`src/rtl/wb_host_pkg.sv`:
```
// Shared types and defaults for the Wishbone host initiator.
package wb_host_pkg;

    localparam int unsigned DEFAULT_AW             = 32;
    localparam int unsigned DEFAULT_DW             = 32;
    localparam int unsigned DEFAULT_TIMEOUT_CYCLES = 255;
    localparam int unsigned TIMEOUT_W              = $clog2(DEFAULT_TIMEOUT_CYCLES + 1);

    typedef enum logic [1:0] {
        IDLE = 2'd0,
        BUS  = 2'd1,
        RESP = 2'd2
    } state_t;

endpackage

```
`src/rtl/wb_host_timeout.sv`:
```
// Bus-cycle watchdog: counts BUS cycles and flags the edge on which the limit is reached.
module wb_host_timeout
    import wb_host_pkg::*;
#(
    parameter int unsigned CYCLES = DEFAULT_TIMEOUT_CYCLES,
    parameter int unsigned W      = TIMEOUT_W
) (
    input  logic clk,
    input  logic rst_n,
    input  logic clear,
    input  logic count_en,
    output logic expired
);

    localparam logic [W-1:0] LAST = W'(CYCLES - 1);

    logic [W-1:0] count;

    // expired marks the CYCLES-th counted edge, so the bus is held exactly CYCLES cycles
    assign expired = count_en && (count == LAST);

    always_ff @(posedge clk or negedge rst_n) begin
        if (!rst_n) begin
            count <= '0;
        end else if (clear) begin
            count <= '0;
        end else if (count_en && !expired) begin
            count <= count + W'(1);
        end
    end

endmodule

```
`src/rtl/wb_host_master.sv`:
```
// Wishbone B4 classic single-cycle initiator driven by a valid/ready command stream.
// Optional bus timeout enabled by defining WB_HOST_TIMEOUT_EN.
module wb_host_master
    import wb_host_pkg::*;
#(
    parameter int unsigned AW             = DEFAULT_AW,
    parameter int unsigned DW             = DEFAULT_DW,
    parameter int unsigned TIMEOUT_CYCLES = DEFAULT_TIMEOUT_CYCLES
) (
    input  logic            wb_clk_i,
    input  logic            wb_rst_ni,

    input  logic            cmd_valid_i,
    output logic            cmd_ready_o,
    input  logic            cmd_we_i,
    input  logic [AW-1:0]   cmd_adr_i,
    input  logic [DW-1:0]   cmd_dat_i,
    input  logic [DW/8-1:0] cmd_sel_i,

    output logic            rsp_valid_o,
    input  logic            rsp_ready_i,
    output logic [DW-1:0]   rsp_dat_o,
    output logic            rsp_err_o,

    output logic            wbm_cyc_o,
    output logic            wbm_stb_o,
    output logic            wbm_we_o,
    output logic [DW/8-1:0] wbm_sel_o,
    output logic [AW-1:0]   wbm_adr_o,
    output logic [DW-1:0]   wbm_dat_o,
    input  logic [DW-1:0]   wbm_dat_i,
    input  logic            wbm_ack_i,
    input  logic            wbm_err_i
);

    if (DW % 8 != 0) begin : g_dw_check
        $error("wb_host_master: DW must be a multiple of 8");
    end
    if (TIMEOUT_CYCLES < 1) begin : g_timeout_check
        $error("wb_host_master: TIMEOUT_CYCLES must be at least 1");
    end

    state_t state;
    logic   timed_out;

    // Gated with reset so ready is low while reset is held, not just in IDLE.
    assign cmd_ready_o = (state == IDLE) && wb_rst_ni;

`ifdef WB_HOST_TIMEOUT_EN
    wb_host_timeout #(
        .CYCLES (TIMEOUT_CYCLES),
        .W      ($clog2(TIMEOUT_CYCLES + 1))
    ) u_timeout (
        .clk      (wb_clk_i),
        .rst_n    (wb_rst_ni),
        .clear    (state != BUS),
        .count_en (state == BUS),
        .expired  (timed_out)
    );
`else
    assign timed_out = 1'b0;
`endif

    always_ff @(posedge wb_clk_i or negedge wb_rst_ni) begin
        if (!wb_rst_ni) begin
            state       <= IDLE;
            wbm_cyc_o   <= 1'b0;
            wbm_stb_o   <= 1'b0;
            wbm_we_o    <= 1'b0;
            wbm_sel_o   <= '0;
            wbm_adr_o   <= '0;
            wbm_dat_o   <= '0;
            rsp_valid_o <= 1'b0;
            rsp_dat_o   <= '0;
            rsp_err_o   <= 1'b0;
        end else begin
            case (state)
                IDLE: begin
                    if (cmd_valid_i) begin
                        wbm_we_o  <= cmd_we_i;
                        wbm_adr_o <= cmd_adr_i;
                        wbm_dat_o <= cmd_dat_i;
                        wbm_sel_o <= cmd_sel_i;
                        wbm_cyc_o <= 1'b1;
                        wbm_stb_o <= 1'b1;
                        state     <= BUS;
                    end
                end
                BUS: begin
                    // ack/err outrank the timeout; err outranks ack and zeroes the data
                    if (wbm_ack_i || wbm_err_i) begin
                        wbm_cyc_o   <= 1'b0;
                        wbm_stb_o   <= 1'b0;
                        rsp_valid_o <= 1'b1;
                        rsp_err_o   <= wbm_err_i;
                        rsp_dat_o   <= (wbm_err_i || wbm_we_o) ? '0 : wbm_dat_i;
                        state       <= RESP;
                    end else if (timed_out) begin
                        wbm_cyc_o   <= 1'b0;
                        wbm_stb_o   <= 1'b0;
                        rsp_valid_o <= 1'b1;
                        rsp_err_o   <= 1'b1;
                        rsp_dat_o   <= '0;
                        state       <= RESP;
                    end
                end
                RESP: begin
                    if (rsp_ready_i) begin
                        rsp_valid_o <= 1'b0;
                        state       <= IDLE;
                    end
                end
                default: begin
                    wbm_cyc_o   <= 1'b0;
                    wbm_stb_o   <= 1'b0;
                    rsp_valid_o <= 1'b0;
                    state       <= IDLE;
                end
            endcase
        end
    end

endmodule
```
`config.mk`:
```
export PLATFORM = asap7
export DESIGN_NAME = wb_host_master
export DESIGN_NICKNAME = d
export VERILOG_FILES = /design/src/rtl/wb_host_pkg.sv /design/src/rtl/wb_host_timeout.sv /design/src/rtl/wb_host_master.sv
export SDC_FILE = /design/constraint.sdc
export NUM_CORES = 1
export LEC_CHECK = 0
export ABC_AREA = 1
export CAP_MARGIN = 40
export CORE_ASPECT_RATIO = 0.5
export CORE_MARGIN = 0.5
export CORE_UTILIZATION = 63
export CORNER = BC
export CTS_BUF_LIST = BUFx16f_ASAP7_75t_R
export CTS_CLUSTER_SIZE = 16
export DETAILED_ROUTE_END_ITERATION = 8
export DONT_BUFFER_PORTS = 1
export GPL_TIMING_DRIVEN = 0
export PLACE_DENSITY = 0.81
export SLEW_MARGIN = 20
export SYNTH_ARGS = -nofsm -noshare
export SYNTH_HDL_FRONTEND = slang
export SYNTH_SLANG_ARGS = --single-unit
export TNS_END_PERCENT = 1
```
`constraint.sdc`:
```
# times in ps, capacitances in fF
create_clock -name wb_clk_i -period 194 [get_ports wb_clk_i]
set_input_delay 0 -clock wb_clk_i [delete_from_list [all_inputs] [get_ports wb_clk_i]]
set_output_delay 0 -clock wb_clk_i [all_outputs]
set_load 3 [all_outputs]
```
; ---- Word level (Yosys, flattened, before mapping)
; Index checks and enable logic that the tools add are counted.
[totals]
regBits = 106
latch_bits = 0
ramBits = 0
romBits = 0
out_inout_bits = 106
elab_cells = 38
mem_count = 0
[op_classes]
addsub = 0
n_mul = 0
div_mod_pow = 0
magnitude_cmp = 0
n_eq_ne = 5
shifts = 0
mux = 13
n_bitwise = 2
n_reduce_logical = 9
[op_table]
columns = operator, count
row1 = two-way mux 32 bit, 2
row2 = AND reduction 3 bit, 3
row3 = two-way mux 2 bit, 3
row4 = inequality test 2 bit (second input constant), 3
row5 = case mux 1 bit (3 select lines), 2
row6 = case mux 2 bit (3 select lines), 1
row7 = two-way mux 1 bit, 5
row8 = AND reduction 2 bit, 2
row9 = equality test 2 x 1 -> 1 bit (second input constant), 1
row10 = equality test 2 bit (second input constant), 1
row11 = logical NOT 2 bit, 1
row12 = logical OR 1 bit, 2
row13 = NOT 1 bit, 2
row14 = logical AND 1 bit, 1

; ---- Longest topological paths before layout
; Gate-level depths: netlist of run 1.
[logic_depth]
word_depth = 3
ltp_mapped = 7

; ---- Worst setup path before layout of run 1
; No wires, ideal clock.
[synth_timing]
kind = reg2reg
startpoint = register state[1]
endpoint = register rsp_dat_o[0]
setup_time_ps = 15.1
t_arrival_ps = 147.9
t_required_ps = 178.9
setup_slack_ps = 31.0
stages_incl_launch_ff = 6
n_path_buf = 1
period_less_slack_ps = 163.0
path_cell_list = DFFASRHQNx1 INVx1 NOR2x1 OAI21x1 BUFx6f OAI21x1
[synth_via]
elab_chain_len = 2
[synth_rtl]
columns = element, line_no
row1 = start: declaration, wb_host_master.sv:43  ; state_t state;
row2 = start signal: assignment, wb_host_master.sv:66  ; state <= IDLE;
row3 = start signal: assignment, wb_host_master.sv:86  ; state <= BUS;
row4 = start signal: assignment, wb_host_master.sv:97  ; state <= RESP;
row5 = equality test 2 x 1 -> 1 bit, wb_host_master.sv:77  ; case (state)
row6 = AND reduction 2 bit (no source line), n/a
row7 = end signal: assignment, wb_host_master.sv:96  ; rsp_dat_o <= (wbm_err_i || wbm_we_o) ? '0 : wbm_dat_i;
row8 = end: declaration, wb_host_master.sv:22  ; output logic [DW-1:0] rsp_dat_o,
; Every way passes these cells.
; A chain may end at the register's enable or synchronous reset.

; ---- Worst setup path in the final report of run 1
[layout_timing]
startpoint = register wbm_we_o
endpoint = register rsp_dat_o[23]
[layout_via]
elab_chain_len = 3
[layout_rtl]
columns = element, line_no
row1 = start: declaration, wb_host_master.sv:27  ; output logic wbm_we_o,
row2 = start signal: assignment, wb_host_master.sv:80  ; wbm_we_o <= cmd_we_i;
row3 = logical OR 1 bit, wb_host_master.sv:96
row4 = two-way mux 32 bit, wb_host_master.sv:96
row5 = two-way mux 32 bit, wb_host_master.sv:91  ; if (wbm_ack_i || wbm_err_i) begin
; Every way passes these cells. The select of a mux whose other input is x is not followed.

==> results.ini, run 1 <==
[synth]
synthTopCellsByArea=DFFASRHQNx1 53%, OAI21x1 21%, NAND2x1 11%
synthAdderAreaFrac=0
avgSynthCellArea_um2=0.153
yosysTopAreaCellShare=0.528
yosysUniqueCellTypes=18
synth.cell_area_um2=76.0
synth-simple-area-share=0.136
yosysWarnings=1
syn_inst=498
synth_xor_area_frac=0
synth_common_cells=138 x OAI21x1, 110 x INVx1, 106 x DFFASRHQNx1
yosysTopAreaCell=DFFASRHQNx1
ys.flop_type=DFFASRHQNx1
ys_ff_latch=106
synth_comb_area_leader=compound AO/OA/AOI/OAI gates
synth_compound_area_frac=0.219
synth_most_common_cell=OAI21x1
async_reset_ff_frac=1.00
synth-seq-area-share=0.528

[sta]
fmax_ghz=5.13
tightest_slew_ps=118
setup_violations=1
final.min_clock_period_ps=195
slew_headroom=0.632
fin_hold_ws_ps=-21.7
report.final.slew_viol_count=0
worst_slack_ps=-0.929
fin_skew_ps=2.69
final.period_utilization=1.00
final-hold-violation-count=48

[worst_setup_path]
arrival_ps=221
crit_path_start_kind=register
worstSetupEndpointType=register
critPathKind=reg -> reg
r2r_slack_ps=-0.9
required_ps=220
crit_path_max_fanout=10

[die]
dieArea_um2=145
die_x_um=16.5
io_pins=213
die_h_um=8.77
start_util=0.651
coreArea_um2=117
row_count=28

[power]
p_sw_frac=0.432
p_per_area_nw_per_um2=44100
power_frac_clock=0.167
internal_power_mw=2.72
p_comb_frac=0.497
p_seq_frac=0.336
ir_drop_v=0.0161
p_sw_mw=2.07
power_leakage_nw=55.6

[run]
cap_viol_max_count=0

[cts]
clockBufferDepth=2
cts_root_buf=BUFx16f
htreeDepth=3
insertion_delay_ps=38
cts_sinks=106
cts_tree=built
cts_buffers=9
clk_pin_slew_ps=11

[layout]
drive_gt1_frac=0.395
diodes=0
nFillCells=307
area_delta_synth_final_pct=43.1
postLayoutCellArea_um2=109
final_core_util=0.932
ff_latch_area_um2=40.2
multi_input_area_um2=27.0
nets=1028
fin_cells=982

[global_routing]
grt_first_pass_wirelength_um=2460
grt_pass1_vias=5030
grt_start_max_net_pins=60
grt_use_total=0.133
grt.overflow.total=0

[placement]
dpl_cell_area_um2=82.3
dp_hpwl_um=990
gp_congestion=0.554
dp_slack_ps=19.0
dp_cells=659
port_buffers=0

[routing]
detail-route-antenna-nets=0
drt_first_pass_iters=4
drc=0
vias=6633
dr.first_iter.drc_count=86
routed_wl_um=2160
wl_per_cell_um=2.20
vias_per_cell=6.75

[min_path]
min_path_type=in -> reg

[status]
status=finished, violations left
violations=negative hold slack, negative setup slack

cells by family after synthesis:
| family | count (synthesis) |
|---|---|
| other | 1 |
| AO/OA/AOI/OAI | 142 |
| buffers and inverters | 139 |
| flip-flops | 106 |
| AND/OR/NAND/NOR | 110 |
layer usage:
layer  vias up  routed length, um  track usage
M6           0                  0            0
M2        3389                562        0.284
M5           0                117       0.0521
M1        2241                  -            -
M3         839               1150        0.260
M4         164                337       0.0597
M7           -                  0            0
stage by stage:
step	TNS (ps)	hold slack (ps)	power, mW
after floorplan	0	-16.9	3.10
after global placement	0	-15.7	3.24
after detailed placement	0	-15.7	3.26
after CTS	0	-37.8	4.33
after global routing	-36.4	-22.3	4.90
final	-0.929	-21.7	4.80
registers in the layout, indices dropped and copies added (netlist names):
name	flops
rsp_dat_o	32
wbm_adr_o	32
wbm_dat_o	32
wbm_sel_o	4
state	2
rsp_err_o	1
rsp_valid_o	1
wbm_stb_o	1
wbm_we_o	1
power by group through the flow:
stage / registers, mW / clock network [mW] / logic (mW)
2_1_floorplan: 1.57 / 0 / 1.53
3_3_place_gp: 1.59 / 0 / 1.65
3_5_place_dp: 1.60 / 0 / 1.66
4_1_cts: 1.58 / 0.792 / 1.95
5_1_grt: 1.63 / 0.818 / 2.45
6_report: 1.61 / 0.800 / 2.38
placed cells by master, fill, tap and decap left out:
cell type / synthesis / layout
BUFx2: 5 / 304
OAI21x1: 138 / 138
INVx1: 110 / 110
DFFASRHQNx1: 106 / 106
TIEHIx1: 1 / 106
NAND2x1: 94 / 94
NAND2x2: 11 / 11
BUFx3: 4 / 10
BUFx16f: 0 / 10
BUFx6f: 9 / 9
BUFx4f: 6 / 6
BUFx12f: 5 / 5
NOR2x1: 3 / 3
INVx5: 0 / 3
INVx2: 0 / 2
AND3x1: 1 / 1
NOR2x2: 1 / 1
AO21x1: 1 / 1
OA21x2: 1 / 1
AOI21x1: 1 / 1
AO31x2: 1 / 1
INVx4: 0 / 1
CKINVDCx5p33: 0 / 1
BUFx8: 0 / 1
worst paths after layout:
kind	startpoint	to	cells after the start
setup / recovery	wbm_we_o$_DFFE_PN0P_	rsp_dat_o[23]$_DFFE_PN0P_	7
hold / removal	wbm_ack_i	wbm_stb_o$_DFFE_PN0P_	4
setup reg to reg	wbm_we_o$_DFFE_PN0P_	rsp_dat_o[23]$_DFFE_PN0P_	7
hold reg to reg	rsp_valid_o$_DFFE_PN0P_	rsp_valid_o$_DFFE_PN0P_	1
max in group asynchronous	wb_rst_ni	wbm_dat_o[4]$_DFFE_PN0P_	6
min in group asynchronous	wb_rst_ni	wbm_sel_o[1]$_DFFE_PN0P_	4
worst max-delay path, cell delays in order, from the launching register on:
cell and delay (ps):
DFFASRHQNx1 47, INVx1 21, NOR2x1 26, BUFx2 35, NAND2x1 10, BUFx2 16
OAI21x1 8, BUFx2 14
layout make-up:
cell class                 instances  share of cell area
sequential                       106               0.369
clock buffer                       9              0.0265
timing repair buffer             307               0.210
multi-input combinational        252               0.248
tap                               56              0.0150
inverter                         110              0.0442
buffer                            29              0.0371
tie                              106              0.0426
clock inverter                     7             0.00764
what timing repair did:
action | 4_1_cts | 5_1_grt
setup buffers | 0 | 5
endpoints found under the hold margin | 211 | 88
endpoints found under the setup margin | 0 | 20
hold buffers | 136 | 165
Power figures use the tool's default switching activity.
==> run 2: changes to the inputs <==
--- a/config.mk
+++ b/config.mk
@@ -17,6 +17,7 @@
 export DONT_BUFFER_PORTS = 1
 export GPL_TIMING_DRIVEN = 0
 export PLACE_DENSITY = 0.81
+export RECOVER_POWER = 50
 export SLEW_MARGIN = 20
 export SYNTH_ARGS = -nofsm -noshare
 export SYNTH_HDL_FRONTEND = slang
==> results.ini, run 2 (synthesis results as in run 1) <==
[die]
row_count=28  ; unchanged
die_x_um=16.5  ; unchanged
io_pins=213  ; unchanged
coreArea_um2=117  ; unchanged
start_util=0.651  ; unchanged
die_h_um=8.77  ; unchanged
dieArea_um2=145  ; unchanged

[layout]
final_common_cell=BUFx2  ; unchanged
nets=1028  ; unchanged
diodes=0  ; unchanged
layout_common_cells=305 x BUFx2, 138 x OAI21x1, 110 x INVx1  ; was 304 x BUFx2, 138 x OAI21x1, 110 x INVx1
area_delta_synth_final_pct=43.0  ; was 43.1%
drive_gt1_frac=0.395  ; unchanged
final_core_util=0.931  ; was 0.932
reg_top3=rsp_dat_o x32, wbm_adr_o x32, wbm_dat_o x32  ; unchanged

[global_routing]
grt_start_max_net_pins=60  ; unchanged
grt_use_total=0.133  ; unchanged
grt_first_pass_wirelength_um=2460  ; unchanged
grt.overflow.total=0  ; unchanged
grt_pass1_vias=5030  ; unchanged

[routing]
drc=0  ; unchanged
drt_first_pass_iters=4  ; unchanged
wl_per_cell_um=2.20  ; about the same
detail-route-antenna-nets=0  ; unchanged
vias_per_cell=6.74  ; was 6.75
routed_wl_um=2160  ; about the same
dr.first_iter.drc_count=84  ; was 86
vias=6615  ; was 6633

[worst_setup_path]
crit_path_start_kind=register  ; unchanged
cp_num_buf_inv=4  ; unchanged
crit_chain=INVx1, NOR2x1, BUFx2, NAND2x1, BUFx2, OAI21x1, BUFx2  ; unchanged
max_stage_delay_ps=47  ; about the same
critPathKind=reg -> reg  ; unchanged
arrival_ps=221  ; about the same
crit_family=buffers and inverters  ; unchanged
cp_common_cell=BUFx2  ; unchanged
required_ps=220  ; about the same
cp_slowest_cell=DFFASRHQNx1  ; unchanged
crit_path_max_fanout=10  ; unchanged
worstSetupEndpointType=register  ; unchanged

[status]
status=finished, violations left  ; unchanged
violations=negative hold slack, negative setup slack  ; unchanged

[sta]
final.min_clock_period_ps=195  ; about the same
tightest_slew_ps=180  ; was 118 ps
report.final.slew_viol_count=0  ; unchanged
final-hold-violation-count=49  ; was 48
setup_violations=1  ; unchanged
fin_hold_ws_ps=-21.7  ; about the same
fin_tns_setup_ps=-1.18  ; was -0.929 ps
fin_skew_ps=2.68  ; was 2.69 ps
slew_headroom=0.438  ; was 0.632
worst_slack_ps=-1.18  ; was -0.929 ps
fmax_ghz=5.12  ; was 5.13 GHz
final.period_utilization=1.01  ; was 1.00

[cts]
cts_buffers=9  ; unchanged
insertion_delay_ps=38  ; about the same
cts_sinks=106  ; unchanged
clockBufferDepth=2  ; unchanged
cts_root_buf=BUFx16f  ; unchanged
cts_tree=built  ; unchanged
htreeDepth=3  ; unchanged
clk_pin_slew_ps=11  ; about the same

[power]
ir_drop_v=0.0161  ; about the same
p_per_area_nw_per_um2=44100  ; about the same
power_leakage_nw=55.5  ; was 55.6 nW

[run]
cap_viol_max_count=0  ; unchanged

[min_path]
min_path_type=in -> reg  ; unchanged

[placement]
port_buffers=0  ; unchanged
gp_congestion=0.554  ; unchanged
dp_hpwl_um=990  ; unchanged
dp_slack_ps=19.0  ; unchanged

-- run 2: cell count changes in the layout (fill, tap and decap cells not counted) --
| cell | previous run | this run |
|---|---|---|
| BUFx2 | 304 | 305 |
| BUFx8 | 1 | 0 |
-- run 2: path summary, 6_finish.rpt --
path	start	end	slack, ps	cells past startpoint
hold reg to reg	rsp_valid_o$_DFFE_PN0P_	rsp_valid_o$_DFFE_PN0P_	40	1
setup / recovery	wbm_we_o$_DFFE_PN0P_	rsp_dat_o[23]$_DFFE_PN0P_	-1	7
setup reg to reg	wbm_we_o$_DFFE_PN0P_	rsp_dat_o[23]$_DFFE_PN0P_	-1	7
hold / removal	wbm_ack_i	wbm_stb_o$_DFFE_PN0P_	-22	4
max in group asynchronous	wb_rst_ni	wbm_dat_o[4]$_DFFE_PN0P_	29	6
min in group asynchronous	wb_rst_ni	wbm_dat_o[22]$_DFFE_PN0P_	27	4
-- run 2: final cells by class --
cell class / instances / area [um^2]
Sequential cell: 106 / 40.2
Multi-Input combinational cell: 252 / 27.0
Timing Repair Buffer: 307 / 22.7
Fill cell: 309 / 8.06
Inverter: 110 / 4.81
Tie cell: 106 / 4.64
Buffer: 29 / 4.04
Clock buffer: 9 / 2.89
Tap cell: 56 / 1.63
Clock inverter: 7 / 0.831
-- run 2: through the flow --
| stage | power [mW] | std cells | area, um^2 |
|---|---|---|---|
| after floorplan | 3.10 | 603 | 80.6 |
| after global placement | 3.24 | 659 | 82.3 |
| after detailed placement | 3.26 | 659 | 82.3 |
| after CTS | 4.33 | 811 | 96.0 |
| after global routing | 4.90 | 982 | 109 |
| final | 4.80 | 982 | 109 |
-- run 2: per-layer routing --
metal  vias to the layer above  track usage  wire [um]
M7                           -            0          0
M1                        2241            -          -
M6                           0            0          0
M2                        3416        0.284        561
M4                         164       0.0597        334
M3                         794        0.260       1150
M5                           0       0.0521        117
-- run 2: repair_timing --
| action | CTS | global route |
|---|---|---|
| endpoints found under the hold margin | 211 | 88 |
| setup buffers | 0 | 5 |
| endpoints found under the setup margin | 0 | 20 |
| hold buffers | 136 | 165 |
-- run 2: report_power, final --
group / internal [mW] / total (mW) / switching [mW] / leakage [nW]
Sequential: 1.33 / 1.61 / 0.290 / 11.9
Clock: 0.445 / 0.800 / 0.355 / 3.40
Combinational: 0.953 / 2.38 / 1.43 / 40.2
Total: 2.72 / 4.80 / 2.07 / 55.5
-- run 2: worst min-delay path, stage by stage --
cell	delay [ps]
INVx1	5
AO31x2	13
NAND2x1	5
INVx1	5
==> run 3: changes to the inputs <==
--- a/config.mk
+++ b/config.mk
@@ -5,7 +5,6 @@
 export SDC_FILE = /design/constraint.sdc
 export NUM_CORES = 1
 export LEC_CHECK = 0
-export ABC_AREA = 1
 export CAP_MARGIN = 40
 export CORE_ASPECT_RATIO = 0.5
 export CORE_MARGIN = 0.5
@@ -17,7 +16,6 @@
 export DONT_BUFFER_PORTS = 1
 export GPL_TIMING_DRIVEN = 0
 export PLACE_DENSITY = 0.81
-export RECOVER_POWER = 50
 export SLEW_MARGIN = 20
 export SYNTH_ARGS = -nofsm -noshare
 export SYNTH_HDL_FRONTEND = slang
==> results.ini, run 3 <==
[synth]
ys.flop_type=DFFASRHQNx1  ; unchanged
synthTopCellsByArea=DFFASRHQNx1 53%, AO31x2 9.8%, AO21x1 8.1%  ; was DFFASRHQNx1 53%, OAI21x1 21%, NAND2x1 11%
synth-seq-area-share=0.526  ; was 0.528
yosysWarnings=1  ; unchanged
yosysTopAreaCell=DFFASRHQNx1  ; unchanged
syn_inst=503  ; was 498
async_reset_ff_frac=1.00  ; unchanged
ys_ff_latch=106  ; unchanged
avgSynthCellArea_um2=0.152  ; was 0.153 um^2
yosysUniqueCellTypes=22  ; was 18
yosysTopAreaCellShare=0.526  ; was 0.528
synth_common_cells=106 x DFFASRHQNx1, 106 x INVx1, 71 x AO21x1, 71 x NOR2x1, 34 x OA21x2  ; was 138 x OAI21x1, 110 x INVx1, 106 x DFFASRHQNx1
synth.cell_area_um2=76.4  ; was 76.0 um^2

[sta]
tightest_slew_ps=116  ; was 180 ps
fin_tns_setup_ps=0  ; was -1.18 ps
fmax_ghz=5.64  ; was 5.12 GHz
final.min_clock_period_ps=177  ; was 195 ps
report.final.slew_viol_count=0  ; unchanged
fin_skew_ps=2.43  ; was 2.68 ps
final.period_utilization=0.915  ; was 1.01
final-hold-violation-count=45  ; was 49
setup_violations=0  ; was 1
rsz0062_at_grt=no
slew_headroom=0.638  ; was 0.438
fin_hold_ws_ps=-13.1  ; was -21.7 ps

[placement]
port_buffers=0  ; unchanged
gp_congestion=0.562  ; was 0.554
dp_cells=664  ; was 659
dp_hpwl_um=1030  ; was 990 um

[cts]
insertion_delay_ps=37  ; was 38 ps
clk_pin_slew_ps=10  ; was 11 ps
cts_root_buf=BUFx16f  ; unchanged
htreeDepth=3  ; unchanged
clockBufferDepth=2  ; unchanged
cts_tree=built  ; unchanged
cts_buffers=9  ; unchanged
cts_sinks=106  ; unchanged

[worst_setup_path]
max_stage_delay_ps=41  ; was 47 ps
crit_path_start_kind=register  ; unchanged
required_ps=217  ; was 220 ps
critPathKind=reg -> reg  ; unchanged
crit_chain=BUFx6f, INVx2, BUFx2, AO31x2, OA21x2, BUFx2  ; was INVx1, NOR2x1, BUFx2, NAND2x1, BUFx2, OAI21x1, BUFx2
crit_path_max_fanout=10  ; unchanged
arrival_ps=200  ; was 221 ps
cp_common_cell=BUFx2  ; unchanged
worstSetupEndpointType=register  ; unchanged
cp_slowest_cell=DFFASRHQNx1  ; unchanged

[routing]
drc=0  ; unchanged
drt_first_pass_iters=4  ; unchanged
wl_per_cell_um=2.25  ; was 2.20 um
detail-route-antenna-nets=0  ; unchanged
dr.first_iter.drc_count=166  ; was 84
vias=6752  ; was 6615
routed_wl_um=2210  ; was 2160 um
vias_per_cell=6.88  ; was 6.74

[layout]
layout_common_cells=312 x BUFx2, 106 x INVx1, 106 x DFFASRHQNx1, 106 x TIEHIx1  ; was 305 x BUFx2, 138 x OAI21x1, 110 x INVx1
fin_cells=981  ; was 982
final_common_cell=BUFx2  ; unchanged
nFillCells=304  ; was 309
diodes=0  ; unchanged
nets=1028  ; unchanged
reg_top3=rsp_dat_o x32, wbm_adr_o x32, wbm_dat_o x32  ; unchanged
area_delta_synth_final_pct=41.7  ; was 43.0%
drive_gt1_frac=0.461  ; was 0.395

[global_routing]
grt.overflow.total=0  ; unchanged
grt_use_total=0.134  ; was 0.133
grt_start_max_net_pins=66  ; was 60
grt_first_pass_wirelength_um=2500  ; was 2460 um
grt_pass1_vias=5319  ; was 5030

[status]
status=finished, violations left  ; unchanged
violations=negative hold slack  ; was negative hold slack, negative setup slack

[min_path]
min_path_type=in -> reg  ; unchanged

[die]
die_x_um=16.6  ; was 16.5 um
io_pins=213  ; unchanged
dieArea_um2=146  ; was 145 um^2
start_util=0.652  ; was 0.651
row_count=28  ; unchanged
coreArea_um2=117  ; about the same
die_h_um=8.79  ; was 8.77 um

[power]
power_leakage_nw=49.5  ; was 55.5 nW
ir_drop_v=0.0186  ; was 0.0161 V
p_per_area_nw_per_um2=49800  ; was 44100 nW/um^2

[run]
cap_viol_max_count=0  ; unchanged

-- run 3: what timing repair did --
item                      4_1_cts  5_1_grt
hold buffers                  137      164
setup buffers                   0        0
hold endpoints to repair      212      106
-- run 3: cell families after synthesis --
family                 synth area share
flip-flops                        0.526
other                          0.000572
buffers and inverters             0.118
AO/OA/AOI/OAI                     0.227
AND/OR/NAND/NOR                   0.129
-- run 3: path summary, 6_finish.rpt --
kind,startpoint,endpoint,slack (ps),depth (start not counted)
worst max-delay path,state[0]$_DFFE_PN0P_,rsp_dat_o[3]$_DFFE_PN0P_,17,6
worst min-delay path,cmd_dat_i[12],wbm_dat_o[12]$_DFFE_PN0P_,-13,3
worst max register to register,state[0]$_DFFE_PN0P_,rsp_dat_o[3]$_DFFE_PN0P_,17,6
worst min register to register,rsp_valid_o$_DFFE_PN0P_,rsp_valid_o$_DFFE_PN0P_,39,1
max in group asynchronous,wb_rst_ni,wbm_dat_o[18]$_DFFE_PN0P_,77,6
min in group asynchronous,wb_rst_ni,wbm_sel_o[1]$_DFFE_PN0P_,7,4
-- run 3: final cells by class --
type | instances | area (um^2) | share of cell area
clock inverter | 6 | 0.423 | 0.00390
tap | 56 | 1.63 | 0.0151
inverter | 108 | 4.77 | 0.0440
sequential | 106 | 40.2 | 0.371
tie | 106 | 4.64 | 0.0428
timing repair buffer | 302 | 22.4 | 0.206
buffer | 38 | 4.23 | 0.0390
clock buffer | 9 | 2.89 | 0.0266
multi-input combinational | 250 | 27.2 | 0.251
-- run 3: power breakdown --
group | total (mW) | internal, mW | leakage, nW | switching [mW]
clock network | 0.757 | 0.435 | 3.21 | 0.322
logic | 2.93 | 1.39 | 34.0 | 1.53
registers | 1.71 | 1.44 | 12.3 | 0.269
-- run 3: layer usage --
| layer | track usage | up-vias | wire length, um | share of wire |
|---|---|---|---|---|
| M4 | 0.0608 | 172 | 371 | 0.17 |
| M1 | - | 2304 | - | - |
| M3 | 0.261 | 835 | 1150 | 0.52 |
| M2 | 0.290 | 3439 | 575 | 0.26 |
| M7 | 0 | - | 0 | 0 |
| M5 | 0.0483 | 2 | 111 | 0.050 |
| M6 | 0 | 0 | 1 | 0.00045 |
-- run 3: metrics by stage --
stage | total power, mW | instance area [um^2] | hold WS, ps | setup slack [ps] | utilization
after floorplan | 3.66 | 81.0 | -16.9 | 44.5 | -
after global placement | 3.82 | 82.7 | -15.6 | 37.8 | 0.706
after detailed placement | 3.85 | 82.7 | -15.8 | 35.8 | 0.706
after CTS | 4.95 | 96.1 | -36.1 | 22.5 | 0.820
after global routing | 5.50 | 108 | -12.9 | 13.8 | 0.925
final | 5.39 | 108 | -13.1 | 16.6 | 0.925
-- run 3: critical path: cells and delay by family (launching register included) --
family,cells,cell delay [ps]
buffers and inverters,4,81
DFF,1,41
AOI/OAI and AO/OA,2,37
